This run uses the IHP SG13G2 PDK with a modified .lib file. The gates' delay, capacitance and power values were changed, so the results differ from those of the original IHP SG13G2. The other PDK files (.lef, .gds, wire RC) are unchanged.

$ cat src/rtl/ram_dma_pkg.sv
// Shared widths and state encoding for the ram_dma block-copy engine.
package ram_dma_pkg;

    localparam int ADDR_W = 8;
    localparam int DATA_W = 16;

    typedef enum logic [1:0] {
        ST_IDLE = 2'd0,
        ST_RD   = 2'd1,
        ST_WR   = 2'd2,
        ST_DONE = 2'd3
    } state_t;

endpackage

$ cat src/rtl/ram_dma.sv
// Block-copy engine driving a synchronous-read RAM port: RD/WR per word, done pulse at end.
// Optional fill feature (one WR per word of a constant) is enabled by defining RAM_DMA_FILL_EN.
module ram_dma #(
    parameter int ADDR_W = ram_dma_pkg::ADDR_W,
    parameter int DATA_W = ram_dma_pkg::DATA_W
) (
    input  logic              clk,
    input  logic              rst_n,
    input  logic              start,
    input  logic [ADDR_W-1:0] src,
    input  logic [ADDR_W-1:0] dst,
    input  logic [ADDR_W:0]   len,
    output logic              busy,
    output logic              done,
    output logic [ADDR_W-1:0] ram_address,
    output logic [DATA_W-1:0] ram_in,
    output logic              ram_load,
    input  logic [DATA_W-1:0] ram_out
`ifdef RAM_DMA_FILL_EN
    ,
    input  logic              fill_mode,
    input  logic [DATA_W-1:0] fill_data
`endif
);

    import ram_dma_pkg::*;

    state_t            r_state;
    state_t            w_state_next;
    logic [ADDR_W-1:0] r_src;
    logic [ADDR_W-1:0] r_dst;
    logic [ADDR_W:0]   r_len;
    logic [ADDR_W:0]   r_cnt;
    logic [ADDR_W:0]   w_cnt_inc;
    logic              w_fill;
    logic              w_start_fill;

`ifdef RAM_DMA_FILL_EN
    logic              r_fill;
    logic [DATA_W-1:0] r_fill_data;

    assign w_fill       = r_fill;
    assign w_start_fill = fill_mode;
`else
    assign w_fill       = 1'b0;
    assign w_start_fill = 1'b0;
`endif

    assign w_cnt_inc = r_cnt + 1'b1;

    always_ff @(posedge clk or negedge rst_n) begin
        if (!rst_n) begin
            r_state <= ST_IDLE;
            r_src   <= '0;
            r_dst   <= '0;
            r_len   <= '0;
            r_cnt   <= '0;
        end else begin
            r_state <= w_state_next;
            case (r_state)
                ST_IDLE: begin
                    if (start) begin
                        r_src <= src;
                        r_dst <= dst;
                        r_len <= len;
                        r_cnt <= '0;
                    end
                end
                ST_WR: begin
                    r_src <= r_src + 1'b1;
                    r_dst <= r_dst + 1'b1;
                    r_cnt <= w_cnt_inc;
                end
                default: ;
            endcase
        end
    end

`ifdef RAM_DMA_FILL_EN
    always_ff @(posedge clk or negedge rst_n) begin
        if (!rst_n) begin
            r_fill      <= 1'b0;
            r_fill_data <= '0;
        end else if (r_state == ST_IDLE && start) begin
            r_fill      <= fill_mode;
            r_fill_data <= fill_data;
        end
    end
`endif

    always_comb begin
        w_state_next = r_state;
        case (r_state)
            ST_IDLE: begin
                if (start) begin
                    if (len == '0)
                        w_state_next = ST_DONE;
                    else
                        w_state_next = w_start_fill ? ST_WR : ST_RD;
                end
            end
            ST_RD:   w_state_next = ST_WR;
            ST_WR: begin
                // Count compares at full width so len=256 ends after the 256th word.
                if (w_cnt_inc == r_len)
                    w_state_next = ST_DONE;
                else
                    w_state_next = w_fill ? ST_WR : ST_RD;
            end
            ST_DONE: w_state_next = ST_IDLE;
            default: w_state_next = ST_IDLE;
        endcase
    end

    always_comb begin
        busy        = 1'b0;
        done        = 1'b0;
        ram_address = '0;
        ram_in      = '0;
        ram_load    = 1'b0;
        case (r_state)
            ST_RD: begin
                busy        = 1'b1;
                ram_address = r_src;
            end
            ST_WR: begin
                busy        = 1'b1;
                ram_address = r_dst;
                ram_load    = 1'b1;
`ifdef RAM_DMA_FILL_EN
                ram_in      = r_fill ? r_fill_data : ram_out;
`else
                ram_in      = ram_out;
`endif
            end
            ST_DONE: done = 1'b1;
            default: ;
        endcase
    end

endmodule

$ cat config.mk
export PLATFORM = ihp-sg13g2
export DESIGN_NAME = ram_dma
export DESIGN_NICKNAME = d
export VERILOG_FILES = /design/src/rtl/ram_dma_pkg.sv /design/src/rtl/ram_dma.sv
export SDC_FILE = /design/constraint.sdc
export NUM_CORES = 1
export LEC_CHECK = 0
export BUFFER_PORTS_ARGS = -buffer_cell sg13g2_buf_4
export CAP_MARGIN = 10
export CORE_AREA = 22 22 129 132
export DETAILED_ROUTE_END_ITERATION = 16
export DIE_AREA = 0 0 151 154
export LIB_FILES = /design/modified/sg13g2_stdcell_typ_1p20V_25C.lib
export MAX_ROUTING_LAYER = Metal4
export PLACE_DENSITY = 0.69
export SYNTH_ARGS = -nofsm -noshare
export SYNTH_HDL_FRONTEND = slang
export SYNTH_SLANG_ARGS = --single-unit
$ cat constraint.sdc
create_clock -name clk -period 1.25 [get_ports clk]
set_clock_uncertainty 0.1 [all_clocks]
set_input_delay 0.0625 -clock clk [delete_from_list [all_inputs] [get_ports clk]]
set_output_delay 0.0625 -clock clk [all_outputs]
set_load 0.03 [all_outputs]
$ cat ihp-sg13g2_excerpts/config.mk
# From ihp-sg13g2/config.mk (excerpt)
# A value set with ?= is a default, which the design's own settings replace.
export DONT_USE_CELLS += \
sg13g2_lgcp_1 \
sg13g2_sighold \
sg13g2_slgcp_1 \
sg13g2_dfrbp_2
export IO_PLACER_V ?= Metal2
export IO_PLACER_H ?= Metal3
export CORE_MARGIN ?= 17.5
export PLACE_DENSITY ?= 0.65
export MIN_ROUTING_LAYER    ?= Metal2
export MAX_ROUTING_LAYER    ?= Metal5
$ cat ihp-sg13g2_excerpts/tech.lef
# From ihp-sg13g2/lef/sg13g2_tech.lef (excerpt)
LAYER Metal2
  TYPE ROUTING ;
  DIRECTION VERTICAL ;
  PITCH 0.48 ;
  WIDTH 0.20 ;
END Metal2
LAYER Metal3
  TYPE ROUTING ;
  DIRECTION HORIZONTAL ;
  PITCH 0.42 ;
  WIDTH 0.20 ;
END Metal3
LAYER Metal4
  TYPE ROUTING ;
  DIRECTION VERTICAL ;
  PITCH 0.48 ;
  WIDTH 0.20 ;
END Metal4
LAYER Metal5
  TYPE ROUTING ;
  DIRECTION HORIZONTAL ;
  PITCH 0.42 ;
  WIDTH 0.20 ;
END Metal5
# From ihp-sg13g2/lef/sg13g2_stdcell.lef (excerpt)
SITE CoreSite
  CLASS CORE ;
  SIZE 0.48 BY 3.78 ;
END CoreSite
$ cat ihp-sg13g2_excerpts/setRC.tcl
# From ihp-sg13g2/setRC.tcl (excerpt)
# Resistance in kohm and capacitance in pF, per um of wire. Final timing uses extracted values instead.
set_layer_rc -layer Metal2 -resistance 2.53519E-03 -capacitance 1.69121E-04
set_layer_rc -layer Metal3 -resistance 1.54329E-03 -capacitance 1.82832E-04
set_layer_rc -layer Metal4 -resistance 6.31424E-04 -capacitance 1.66454E-04
set_layer_rc -layer Metal5 -resistance 6.84051E-04 -capacitance 8.57431E-05
set_wire_rc -signal -resistance 2.07259E-03 -capacitance 1.73072E-04
set_wire_rc -clock -resistance 2.48603E-03 -capacitance 1.44812E-04
$ cat ihp-sg13g2_excerpts/modified/cells.lib
/* modified .lib (not the original values) */
/* Excerpt of the modified library that the flow read. It holds, for a selection of cell families,
   the type with the most instances after synthesis of run 1. It also covers part of the worst setup
   path after layout of run 1. Delay tables are given for some arcs of that path, cut to the rows
   and columns near its slews and loads. Of an arc's conditions, only those that set its delay on
   the path are kept. The other tables are samples, cut to their first index points. Other cells,
   attributes and tables are omitted. */
/* /design/modified/sg13g2_stdcell_typ_1p20V_25C.lib (modified) */
library (sg13g2_stdcell_typ_1p20V_25C) {
  delay_model : table_lookup;
  capacitive_load_unit (1,pf);
  leakage_power_unit : "1pW";
  time_unit : "1ns";
  voltage_unit : "1V";
  nom_voltage : 1.2;
  power_lut_template (POWER_7x7ds1) {
    variable_1 : input_transition_time;
    variable_2 : total_output_net_capacitance;
  }
  lu_table_template (TIMING_DELAY_7x7ds1) {
    variable_1 : input_net_transition;
    variable_2 : total_output_net_capacitance;
  }
  power_lut_template (passive_POWER_7x1ds1) {
    variable_1 : input_transition_time;
  }
  cell (sg13g2_a221oi_1) {
    area : 14.5152;
    pin (Y) {
      direction : "output";
      function : "!((A1*A2)+(B1*B2)+C1)";
      timing () {
        related_pin : "C1";
        timing_sense : negative_unate;
        timing_type : combinational;
        when : "(!A1 * !A2 * B1 * !B2)";
        cell_fall (TIMING_DELAY_7x7ds1) {
          index_1 ("0.0966, 0.174");
          index_2 ("0.001, 0.0234");
          values ( \
            "0.0366797, 0.0899667", \
            "0.046569, 0.115593" \
          );
        }
      }
    }
    pin (A1) {
      direction : "input";
      capacitance : 0.00406417;
      rise_capacitance : 0.00402951;
      fall_capacitance : 0.00409883;
    }
    pin (A2) {
      direction : "input";
      capacitance : 0.00411338;
      rise_capacitance : 0.00417954;
      fall_capacitance : 0.00404724;
    }
    pin (B1) {
      direction : "input";
      capacitance : 0.00400661;
      rise_capacitance : 0.00399521;
      fall_capacitance : 0.004018;
    }
    pin (B2) {
      direction : "input";
      capacitance : 0.00413821;
      rise_capacitance : 0.00422679;
      fall_capacitance : 0.00404964;
    }
    pin (C1) {
      direction : "input";
      capacitance : 0.00391258;
      rise_capacitance : 0.00401872;
      fall_capacitance : 0.00380645;
    }
  }
  cell (sg13g2_a22oi_1) {
    area : 10.8486;
    cell_leakage_power : 90.2623;
    pin (Y) {
      direction : "output";
      function : "!((A1*A2)+(B1*B2))";
    }
    pin (A1) {
      direction : "input";
      capacitance : 0.00425195;
      rise_capacitance : 0.00422038;
      fall_capacitance : 0.00428351;
    }
    pin (A2) {
      direction : "input";
      capacitance : 0.0042411;
      rise_capacitance : 0.00431147;
      fall_capacitance : 0.00417073;
    }
    pin (B1) {
      direction : "input";
      capacitance : 0.00416188;
      rise_capacitance : 0.00434982;
      fall_capacitance : 0.00397396;
    }
    pin (B2) {
      direction : "input";
      capacitance : 0.00413108;
      rise_capacitance : 0.00421794;
      fall_capacitance : 0.00404424;
    }
  }
  cell (sg13g2_and2_1) {
    area : 9.072;
    cell_leakage_power : 116.969;
    pin (X) {
      direction : "output";
      function : "(A*B)";
    }
    pin (A) {
      direction : "input";
      capacitance : 0.00246628;
      rise_capacitance : 0.00246804;
      fall_capacitance : 0.00246452;
    }
    pin (B) {
      direction : "input";
      capacitance : 0.00246004;
      rise_capacitance : 0.00251181;
      fall_capacitance : 0.00240826;
    }
  }
  cell (sg13g2_and4_1) {
    area : 14.5152;
    pin (X) {
      direction : "output";
      function : "(A*B*C*D)";
      timing () {
        related_pin : "D";
        timing_sense : positive_unate;
        timing_type : combinational;
        cell_rise (TIMING_DELAY_7x7ds1) {
          index_1 ("0.0186, 0.0966");
          index_2 ("0.001, 0.0234, 0.039");
          values ( \
            "0.150843, 0.240316, 0.289485", \
            "0.181029, 0.270916, 0.319948" \
          );
        }
      }
    }
    pin (A) {
      direction : "input";
      capacitance : 0.00229868;
      rise_capacitance : 0.00228571;
      fall_capacitance : 0.00231165;
    }
    pin (B) {
      direction : "input";
      capacitance : 0.00242092;
      rise_capacitance : 0.00245435;
      fall_capacitance : 0.00238747;
    }
    pin (C) {
      direction : "input";
      capacitance : 0.00241645;
      rise_capacitance : 0.00245892;
      fall_capacitance : 0.00237399;
    }
    pin (D) {
      direction : "input";
      capacitance : 0.00242418;
      rise_capacitance : 0.0024758;
      fall_capacitance : 0.00237254;
    }
  }
  cell (sg13g2_buf_1) {
    area : 7.2576;
    cell_leakage_power : 50.7458;
    pin (X) {
      direction : "output";
      function : "A";
      timing () {
        related_pin : "A";
        timing_sense : positive_unate;
        timing_type : combinational;
        cell_rise (TIMING_DELAY_7x7ds1) {
          index_1 ("0.0186, 0.0966, 0.174");
          index_2 ("0.001, 0.0234, 0.039");
          values ( \
            "0.0477129, 0.110702, 0.152535", \
            "0.0796553, 0.143259, 0.18516", \
            "0.0996365, 0.163948, 0.205769" \
          );
        }
      }
    }
    pin (A) {
      direction : "input";
      capacitance : 0.00264817;
      rise_capacitance : 0.00268249;
      fall_capacitance : 0.00261384;
    }
  }
  cell (sg13g2_dfrbpq_1) {
    area : 48.9888;
    cell_leakage_power : 326.73;
    pin (Q) {
      direction : "output";
      function : "IQ";
    }
    pin (CLK) {
      direction : "input";
      capacitance : 0.00376676;
      rise_capacitance : 0.00403832;
      fall_capacitance : 0.00344995;
      internal_power () {
        rise_power (passive_POWER_7x1ds1) {
          index_1 ("0.0186, 0.0966");
          values ( \
            "0.0203261, 0.0196153" \
          );
        }
      }
    }
    pin (D) {
      direction : "input";
      capacitance : 0.00193068;
      rise_capacitance : 0.00191696;
      fall_capacitance : 0.00194442;
    }
    pin (RESET_B) {
      direction : "input";
      capacitance : 0.00691786;
      rise_capacitance : 0.00693136;
      fall_capacitance : 0.0069066;
    }
    ff (IQ,IQN) {
      clear : "RESET_B'";
      clocked_on : "CLK";
      next_state : "D";
    }
  }
  cell (sg13g2_dfrbpq_2) {
    area : 50.8032;
    pin (Q) {
      direction : "output";
      function : "IQ";
      timing () {
        related_pin : "CLK";
        timing_sense : non_unate;
        timing_type : rising_edge;
        cell_rise (TIMING_DELAY_7x7ds1) {
          index_1 ("0.0186, 0.0966");
          index_2 ("0.001, 0.0468, 0.078");
          values ( \
            "0.182552, 0.260777, 0.308256", \
            "0.223481, 0.301696, 0.349139" \
          );
        }
      }
    }
    pin (CLK) {
      direction : "input";
      capacitance : 0.00377952;
      rise_capacitance : 0.00405154;
      fall_capacitance : 0.00346217;
    }
    pin (D) {
      direction : "input";
      capacitance : 0.00193566;
      rise_capacitance : 0.00192213;
      fall_capacitance : 0.00194921;
    }
    pin (RESET_B) {
      direction : "input";
      capacitance : 0.00697778;
      rise_capacitance : 0.00699187;
      fall_capacitance : 0.00696604;
    }
    ff (IQ,IQN) {
      clear : "RESET_B'";
      clocked_on : "CLK";
      next_state : "D";
    }
  }
  cell (sg13g2_inv_1) {
    area : 5.4432;
    cell_leakage_power : 47.2524;
    pin (Y) {
      direction : "output";
      function : "!(A)";
      timing () {
        related_pin : "A";
        timing_sense : negative_unate;
        timing_type : combinational;
        cell_rise (TIMING_DELAY_7x7ds1) {
          index_1 ("0.0186, 0.0966, 0.174");
          index_2 ("0.001, 0.0234, 0.039");
          values ( \
            "0.0176856, 0.0730113, 0.110198", \
            "0.0342567, 0.109546, 0.148214", \
            "0.042535, 0.138486, 0.181664" \
          );
        }
      }
    }
    pin (A) {
      direction : "input";
      capacitance : 0.00369901;
      rise_capacitance : 0.00376577;
      fall_capacitance : 0.00363227;
    }
  }
  cell (sg13g2_mux2_1) {
    area : 18.144;
    cell_leakage_power : 142.877;
    pin (X) {
      direction : "output";
      function : "(!S*A0)+(S*A1)";
      timing () {
        related_pin : "S";
        timing_sense : negative_unate;
        timing_type : combinational;
        when : "(A0 * !A1)";
        cell_fall (TIMING_DELAY_7x7ds1) {
          index_1 ("0.0966, 0.174");
          index_2 ("0.001, 0.0234, 0.039");
          values ( \
            "0.130714, 0.180878, 0.208427", \
            "0.146882, 0.196956, 0.224619" \
          );
        }
      }
      internal_power () {
        related_pin : "S";
        rise_power (POWER_7x7ds1) {
          index_1 ("0.0186, 0.0966");
          index_2 ("0.001, 0.0234, 0.039");
          values ( \
            "0.0127982, 0.0133349, 0.0133737", \
            "0.0126695, 0.0131789, 0.0132612" \
          );
        }
      }
    }
    pin (A0) {
      direction : "input";
      capacitance : 0.00350349;
      rise_capacitance : 0.00355699;
      fall_capacitance : 0.00344998;
    }
    pin (A1) {
      direction : "input";
      capacitance : 0.00363461;
      rise_capacitance : 0.00368789;
      fall_capacitance : 0.00358132;
    }
    pin (S) {
      direction : "input";
      capacitance : 0.00636339;
      rise_capacitance : 0.0064217;
      fall_capacitance : 0.00630508;
    }
  }
  cell (sg13g2_nand2_1) {
    area : 7.2576;
    cell_leakage_power : 36.5605;
    pin (Y) {
      direction : "output";
      function : "!(A*B)";
      timing () {
        related_pin : "A";
        timing_sense : negative_unate;
        timing_type : combinational;
        cell_rise (TIMING_DELAY_7x7ds1) {
          index_1 ("0.0186, 0.0966");
          index_2 ("0.001, 0.0234, 0.039");
          values ( \
            "0.0211277, 0.0807801, 0.120989", \
            "0.0406462, 0.120447, 0.162091" \
          );
        }
      }
    }
    pin (A) {
      direction : "input";
      capacitance : 0.00314566;
      rise_capacitance : 0.00319113;
      fall_capacitance : 0.0031002;
    }
    pin (B) {
      direction : "input";
      capacitance : 0.00324615;
      rise_capacitance : 0.00337467;
      fall_capacitance : 0.00311762;
    }
  }
  cell (sg13g2_nor2_1) {
    area : 7.2576;
    cell_leakage_power : 40.6325;
    pin (Y) {
      direction : "output";
      function : "!(A+B)";
    }
    pin (A) {
      direction : "input";
      capacitance : 0.00398329;
      rise_capacitance : 0.00394596;
      fall_capacitance : 0.00402063;
    }
    pin (B) {
      direction : "input";
      capacitance : 0.00382397;
      rise_capacitance : 0.00392053;
      fall_capacitance : 0.0037274;
    }
  }
  cell (sg13g2_nor4_2) {
    area : 21.7728;
    pin (Y) {
      direction : "output";
      function : "!(A+B+C+D)";
      timing () {
        related_pin : "B";
        timing_sense : negative_unate;
        timing_type : combinational;
        cell_rise (TIMING_DELAY_7x7ds1) {
          index_1 ("0.0186, 0.0966, 0.174");
          index_2 ("0.001, 0.0468");
          values ( \
            "0.110658, 0.396457", \
            "0.137043, 0.424224", \
            "0.154215, 0.446308" \
          );
        }
      }
    }
    pin (A) {
      direction : "input";
      capacitance : 0.00754413;
      rise_capacitance : 0.00745698;
      fall_capacitance : 0.00763127;
    }
    pin (B) {
      direction : "input";
      capacitance : 0.00748948;
      rise_capacitance : 0.00746675;
      fall_capacitance : 0.0075122;
    }
    pin (C) {
      direction : "input";
      capacitance : 0.0074304;
      rise_capacitance : 0.0074672;
      fall_capacitance : 0.0073936;
    }
    pin (D) {
      direction : "input";
      capacitance : 0.0072495;
      rise_capacitance : 0.00749147;
      fall_capacitance : 0.00700753;
    }
  }
  cell (sg13g2_o21ai_1) {
    area : 9.072;
    cell_leakage_power : 73.4512;
    pin (Y) {
      direction : "output";
      function : "!((A1+A2)*B1)";
      timing () {
        related_pin : "A1";
        timing_sense : negative_unate;
        timing_type : combinational;
        cell_rise (TIMING_DELAY_7x7ds1) {
          index_1 ("0.0186, 0.0966, 0.174");
          index_2 ("0.001, 0.0234");
          values ( \
            "0.0681783, 0.2281", \
            "0.0972553, 0.261153", \
            "0.116162, 0.28944" \
          );
        }
      }
      internal_power () {
        related_pin : "B1";
        rise_power (POWER_7x7ds1) {
          index_1 ("0.0186, 0.0966, 0.174");
          index_2 ("0.001, 0.0234");
          values ( \
            "0.00246838, 0.00321691", \
            "0.00224484, 0.0028729", \
            "0.00246096, 0.00266206" \
          );
        }
      }
    }
    pin (A1) {
      direction : "input";
      capacitance : 0.00455159;
      rise_capacitance : 0.00467664;
      fall_capacitance : 0.00442654;
    }
    pin (A2) {
      direction : "input";
      capacitance : 0.00450981;
      rise_capacitance : 0.00476218;
      fall_capacitance : 0.00425744;
    }
    pin (B1) {
      direction : "input";
      capacitance : 0.004333;
      rise_capacitance : 0.00445449;
      fall_capacitance : 0.00421151;
    }
  }
  cell (sg13g2_or4_1) {
    area : 14.5152;
    cell_leakage_power : 84.3941;
    pin (X) {
      direction : "output";
      function : "(A+B+C+D)";
      timing () {
        related_pin : "A";
        timing_sense : positive_unate;
        timing_type : combinational;
        cell_rise (TIMING_DELAY_7x7ds1) {
          index_1 ("0.0186, 0.0966, 0.174");
          index_2 ("0.001, 0.0234, 0.039");
          values ( \
            "0.0479605, 0.0974056, 0.128777", \
            "0.0785473, 0.127884, 0.159266", \
            "0.0996833, 0.149897, 0.181164" \
          );
        }
      }
    }
    pin (A) {
      direction : "input";
      capacitance : 0.00344184;
      rise_capacitance : 0.00345936;
      fall_capacitance : 0.00342432;
    }
    pin (B) {
      direction : "input";
      capacitance : 0.00332121;
      rise_capacitance : 0.00336789;
      fall_capacitance : 0.00327454;
    }
    pin (C) {
      direction : "input";
      capacitance : 0.00327764;
      rise_capacitance : 0.00334544;
      fall_capacitance : 0.00320985;
    }
    pin (D) {
      direction : "input";
      capacitance : 0.00316845;
      rise_capacitance : 0.00330714;
      fall_capacitance : 0.00302975;
    }
  }
  cell (sg13g2_xnor2_1) {
    area : 14.5152;
    cell_leakage_power : 103.227;
    pin (Y) {
      direction : "output";
      function : "!(A^B)";
      timing () {
        related_pin : "A";
        timing_sense : non_unate;
        timing_type : combinational;
        cell_rise (TIMING_DELAY_7x7ds1) {
          index_1 ("0.0186, 0.0966");
          index_2 ("0.001, 0.0234");
          values ( \
            "0.0407971, 0.139811", \
            "0.0614534, 0.163937" \
          );
        }
      }
    }
    pin (A) {
      direction : "input";
      capacitance : 0.00624019;
      rise_capacitance : 0.00627703;
      fall_capacitance : 0.00620335;
    }
    pin (B) {
      direction : "input";
      capacitance : 0.00564802;
      rise_capacitance : 0.00567167;
      fall_capacitance : 0.00562438;
    }
  }
}
(results with the modified .lib)
# The excerpt's cells in the synthesized netlist of run 1
[synth_cells_by_type]
columns = ["cell_type", "n", "total_area_um2"]
rows = [
  ["dfrbpq_1", 36, 1763.6],
  ["o21ai_1", 27, 244.9],
  ["inv_1", 21, 114.3],
  ["nor2_1", 20, 145.2],
  ["and2_1", 19, 172.4],
  ["a22oi_1", 16, 173.6],
  ["nand2_1", 13, 94.3],
  ["mux2_1", 10, 181.4],
  ["buf_1", 9, 65.3],
  ["a221oi_1", 7, 101.6],
  ["xnor2_1", 7, 101.6],
  ["and4_1", 5, 72.6],
  ["nor4_2", 2, 43.5],
  ["or4_1", 1, 14.5],
  ["types not in the excerpt (17)", 83, 860.0],
  ["total", 276, 4148.9],
]

# Worst setup path after layout of run 1, arc by arc
# Extracted parasitics: loads include the wires, and delays are computed at the effective capacitance, not at the whole load.
[layout_path_start]
path_type = "register to register"
launch_clk_at_ns = 0.2272
[layout_arcs]
columns = ["cell_type", "arc", "edge_in_out", "input_wire_delay_ns", "in_slew_ns", "fanout", "output_load_pF", "arc_delay_ns"]
rows = [
  ["dfrbpq_2", "CLK->Q", "rise->rise", 0.0000, 0.0495, 2, 0.0074, 0.2097],
  ["and3_2", "C->X", "rise->rise", 0.0001, 0.0330, 6, 0.0248, 0.1907],
  ["and4_1", "D->X", "rise->rise", 0.0004, 0.0802, 3, 0.0170, 0.2389],
  ["mux2_1", "S->X", "rise->fall", 0.0001, 0.1005, 1, 0.0091, 0.1497],
  ["nor4_2", "B->Y", "fall->rise", 0.0001, 0.0391, 1, 0.0048, 0.1414],
  ["a221oi_1", "C1->Y", "rise->fall", 0.0000, 0.1074, 1, 0.0029, 0.0428],
]
[layout_capture]
arrival_time_ns = 1.2009
required_time_ns = 1.2490
path_slack_ns = 0.0481

(results with the modified .lib)
==> impl_metrics.json, run 1 <==
{
  "status": "complete, no violations",
  "layout.nets": 468,
  "final_util_pct": 55.10,
  "ir_drop_mv": 10.58,
  "p_leak_uw": 0.2026,
  "slew_viol_final": 0,
  "final_cells": 428,
  "final_cell_mix": "buf_4, buf_1, dfrbpq_1",
  "grt_max_degree": 9,
  "crit_type": "flop to flop",
  "clk_latency_ps": 230,
  "setup_viol": 0,
  "pwr_density_cell_nw_per_um2": 1019,
  "post-route-min-period_ps": 1202,
  "relSlewSlack_pct": 88.80,
  "wl_per_cell_um": 24.83,
  "place_hpwl_um": 8654,
  "grt_use_metal4_pct": 0,
  "multi_input_area_um2": 2156,
  "path_clk_slew_ps": 50,
  "vias_per_cell": 5.820,
  "syn_nets": 320,
  "finalWirelength_um": 10630,
  "yosysUniqueCellTypes": 31,
  "num_rows": 28,
  "yosys-top-cells-area": "dfrbpq_1, o21ai_1, mux2_1",
  "post-route-period-util_pct": 96.15,
  "cts_made_buffers": 9,
  "synth-xor-area-share_pct": 3.149,
  "grt-ovfl-total": 0,
  "finalHoldViolations": 0,
  "busiest_layer": "Metal2",
  "final_antenna_net_count": 0,
  "final_common_cell": "buf_4",
  "regArea_um2": 1769,
  "ioPinCount": 71,
  "synth_comb_area_leader": "simple AND/OR/NAND/NOR gates",
  "placeableCoreArea_um2": 11280,
  "cp.arrival_ps": 1200,
  "synth-seq-cells": 36,
  "synth_top_area_share_pct": 42.51,
  "cts.sinks": 36,
  "cts_tree": "built",
  "cp-start-kind": "flop",
  "drive_above_1_share_pct": 26.87,
  "cts_buffer_depth": 2,
  "wl_metal3_um": 4206,
  "grt_pass1_wl_um": 16250,
  "n_tap_cell": 0,
  "antenna_found_initial": 0,
  "gp_congestion": 0.6387,
  "initial_utilization_pct": 36.79,
  "use_metal3_pct": 9.305,
  "drc": 0,
  "first_global_vias": 2521,
  "placedCellCount": 385,
  "max_cap_viol_count": 0,
  "yosysTopAreaCell": "dfrbpq_1",
  "via_count": 2491,
  "drt-initial-drc-count": 136,
  "yosys_warnings": 1,
  "route.metal4.wl_um": 310,
  "synth_seq_area_share_pct": 42.51,
  "synth_compound_area_share_pct": 18.48,
  "rsz0062_at_grt": "true",
  "grt_use_metal2_pct": 16.71,
  "crit_path_end_kind": "flop",
  "syn-mean-instance-area_um2": 15.03,
  "syn_to_final_growth_pct": 49.76,
  "crit_fanout": 6,
  "die_w_um": 151,
  "syn_area_um2": 4150,
  "htree_levels": 3,
  "synth_mux_area_share_pct": 4.373,
  "dr.pass1.iters": 4,
  "nFillCells": 621,
  "die_h_um": 154,
  "cts_root_buf": "buf_4",
  "hp-class": "input pin to flop",
  "synth-simple-area-share_pct": 25.36,
  "postSynthCellCount": 276,
  "io_buffers": 70,
  "fmax_mhz": 832.0,
  "wl_metal2_um": 6108,
  "dieArea_um2": 23250,
  "antennaDiodeCount": 0,
  "worstMarginPinSlew_ps": 280.9,
  "grtUsageTotal_pct": 8.723,
  "drv_fanout": 0,
  "required_ps": 1250
}
==> synthesized netlist by cell type, drive strengths merged <==
master   n
and2    19
a21o     8
and3     5
buf     14
a21oi   16
nand3   11
o21ai   27
nand2   13
a22oi   16
nor3    15
nand2b   5
xor2     2
or2      1
or3      1
nand4    4
nor2    21
a221oi   7
or4      1
nor4     4
dfrbpq  36
inv     21
and4     5
xnor2    7
mux2    10
nand3b   1
nor2b    6
==> registers in the layout, indices dropped and copies added (netlist names) <==
| register | cells |
|---|---|
| r_cnt | 9 |
| r_len | 9 |
| r_dst | 8 |
| r_state | 2 |
| r_src | 8 |
==> power by group <==
part / switching [uW] / internal, uW
sequential: 194 / 3700
combinational: 913 / 902
clock: 334 / 286
==> path summary, 6_finish.rpt <==
check / cells after the start / slack, ps / from / endpoint
worst min register to register: 2 / 230 / r_dst[3] / r_dst[3]
max in group asynchronous: 3 / 380 / rst_n / r_dst[7]
worst max-delay path: 5 / 50 / r_cnt[0] / r_state[1]
worst max register to register: 5 / 50 / r_cnt[0] / r_state[1]
worst min-delay path: 5 / 10 / src[0] / r_src[0]
min in group asynchronous: 2 / 320 / rst_n / r_dst[1]
==> critical path, stage by stage (launching register included) <==
cell,delay [ps]
dfrbpq_2,210
and3_2,190
and4_1,240
mux2_1,150
nor4_2,140
a221oi_1,40
==> through the flow <==
step	power, uW	TNS (ps)	hold slack, ps	area (um^2)	setup slack [ps]
3_3_place_gp	5564	0	136.3	5456	65.24
4_1_cts	6263	0	1.986	5997	3.917
6_report	6329	0	11.75	6214	48.11
2_1_floorplan	4978	0	67.82	4153	11.05
5_1_grt	6534	-28.08	5.270	6214	-16.60
3_5_place_dp	5599	0	140.4	5456	38.62
==> final cells by class <==
class	count	area share, %
Inverter	21	1.927
Multi-Input combinational cell	205	34.69
Clock buffer	11	2.336
Sequential cell	36	28.47
Timing Repair Buffer	151	32.23
Clock inverter	4	0.3504
==> cells by family (layout without fill, tap and decap cells) <==
logic type / after synthesis / in the layout
flops: 36 / 36
buf+inv: 35 / 187
xor+xnor: 9 / 9
compound gates: 74 / 74
mux: 10 / 10
simple gates: 112 / 112
==> timing repair <==
action | in CTS | in global routing
pin swaps | 0 | 16
gates resized for setup | 9 | 29
hold buffers | 20 | 0
hold endpoints to repair | 20 | 0
setup endpoints to repair | 25 | 35
setup buffers | 1 | 7
==> metal layers <==
layer | share of wire [%] | vias up
Metal2 | 57 | 1113
Metal5 | 0 | -
Metal1 | - | 1318
Metal3 | 40 | 60
Metal4 | 2.9 | 0
(Power assumes the default switching activity.)
==> run 2: changes to the inputs <==
CELL_PAD_IN_SITES_DETAIL_PLACEMENT = 1   (was unset)
CELL_PAD_IN_SITES_GLOBAL_PLACEMENT = 1   (was unset)
PLACE_DENSITY = 0.85   (was 0.69)
(results with the modified .lib)
==> impl_metrics.json, run 2 (same netlist as run 1, synthesis figures left out) <==
{
  "top_regs": "r_cnt: 9 flops, r_len: 9 flops",
  "drive_above_1_share_pct": 28.90,
  "post-route-period-util_pct": 100.1,
  "n_tap_cell": 0,
  "status": "finished with violations",
  "crit_chain": "nand3b_1 -> buf_2 -> nor2_2 -> buf_2 -> nand4_1 -> buf_1 -> a22oi_1",
  "crit_type": "flop to flop",
  "post-route-min-period_ps": 1251,
  "ioPinCount": 71,
  "path_clk_slew_ps": 50,
  "cp-start-kind": "flop",
  "ir_drop_mv": 13.61,
  "final_antenna_net_count": 0,
  "final_cell_mix": "buf_4, buf_1, dfrbpq_1",
  "slowest_stage": "dfrbpq_2",
  "grt_pass1_wl_um": 19160,
  "crit_buf_inv": 3,
  "grt_max_degree": 9,
  "cp.arrival_ps": 1250,
  "clk_latency_ps": 230,
  "via_count": 2610,
  "cts_buffer_depth": 2,
  "crit_path_end_kind": "flop",
  "cts_made_buffers": 9,
  "layout.nets": 471,
  "cpLargestDelayFamily": "simple AND/OR/NAND/NOR gates",
  "p_leak_uw": 0.1753,
  "fmax_mhz": 799.4,
  "antennaDiodeCount": 0,
  "cp_common_cell": "buf_2",
  "critical_path_depth": 7,
  "grt-ovfl-total": 0,
  "syn_to_final_growth_pct": 49.89,
  "wl_per_cell_um": 30.08,
  "required_ps": 1250,
  "setup_viol": 1,
  "gp_congestion": 0.6358,
  "whs_ps": 17.56,
  "cpPeakStageDelay_ps": 260,
  "cts_tree": "built",
  "min_path_cells": 4,
  "grtUsageTotal_pct": 10.53,
  "drt-initial-drc-count": 211,
  "drv_fanout": 0,
  "place_hpwl_um": 9533,
  "vias_per_cell": 6.084,
  "power.total_uw": 6396,
  "io_buffers": 70,
  "slew_viol_final": 0,
  "placeableCoreArea_um2": 11280,
  "dieArea_um2": 23250,
  "antenna_found_initial": 0,
  "nFillCells": 775,
  "max_cap_viol_count": 0,
  "hp-class": "input pin to flop",
  "die_h_um": 154,
  "violations": "setup timing",
  "multi_input_area_um2": 2174,
  "drc": 0,
  "finalHoldViolations": 0,
  "htree_levels": 3,
  "final_common_cell": "buf_4",
  "first_global_vias": 2615,
  "cts_root_buf": "buf_4",
  "worstMarginPinSlew_ps": 296.4,
  "cts.sinks": 36,
  "die_w_um": 151,
  "num_rows": 28,
  "dr.pass1.iters": 4,
  "initial_utilization_pct": 36.79,
  "finalWirelength_um": 12910,
  "rsz0062_at_grt": "true",
  "pwr_density_cell_nw_per_um2": 1028,
  "regArea_um2": 1774,
  "crit_fanout": 8,
  "relSlewSlack_pct": 88.18,
  "r2r_cells": 7,
  "setup_ws_ps": -1.010
}
==> run 2: cell count changes in the layout (fill, tap and decap cells not counted), moves of 3 or more <==
| cell | delta |
|---|---|
| buf_4 | +13 |
| buf_8 | -9 |
| buf_1 | -6 |
| dfrbpq_1 | -3 |
| dfrbpq_2 | +3 |
| dlygate4sd3_1 | +3 |
==> run 2: final timing paths <==
| kind | endpoint | from | slack [ps] |
|---|---|---|---|
| worst min register to register | r_dst[1] | r_dst[1] | 220 |
| max in group asynchronous | r_src[5] | rst_n | 380 |
| worst max-delay path | r_src[5] | r_state[1] | -1 |
| worst max register to register | r_src[5] | r_state[1] | -1 |
| min in group asynchronous | r_state[0] | rst_n | 320 |
| worst min-delay path | r_dst[3] | start | 20 |
==> run 2: worst reg2reg max path: stages, from the launching register on <==
cell and delay (ps):
dfrbpq_2 260, nand3b_1 120, buf_2 130, nor2_2 80, buf_2 100, nand4_1 140
buf_1 110, a22oi_1 60
==> run 2: cell type report <==
type | count | area share (%)
clock buffers | 9 | 2.100
clock inverters | 4 | 0.3501
inverters | 21 | 1.925
multi-input cells | 205 | 34.95
flip-flops and latches | 36 | 28.53
repair buffers | 154 | 32.15
==> run 2: report_power, final <==
| group | switching [uW] | internal (uW) | total, uW |
|---|---|---|---|
| Sequential | 213 | 3720 | 3930 |
| Combinational | 954 | 898 | 1850 |
| Clock | 348 | 268 | 616 |
| Total | 1510 | 4880 | 6400 |
==> run 2: repair_timing <==
action | 4_1_cts | 5_1_grt
endpoints found under the hold margin | 22 | 1
gates resized for setup | 11 | 25
endpoints found under the setup margin | 27 | 37
setup buffers | 5 | 9
hold buffers | 22 | 1
pin swaps | 2 | 9
==> run 2: per-layer routing <==
layer,track usage [%],vias to the layer above,routed length (um),share of wire (%)
Metal1,-,1317,-,-
Metal2,21.45,1219,7790,60
Metal3,10.24,74,4700,36
Metal4,0,0,415,3.2
Metal5,-,-,0,0
==> run 2: through the flow <==
stage	setup TNS (ps)	cell area [um^2]	utilization (%)	cells	setup WS (ps)
final	-1.010	6220	55.15	429	-1.010
after global routing	-372.4	6220	55.15	429	-64.26
after global placement	0	5454	48.36	380	13.94
after detailed placement	-52.08	5454	48.36	380	-35.73
after floorplan	0	4153	-	276	11.05
after CTS	0	6026	53.43	420	2.274
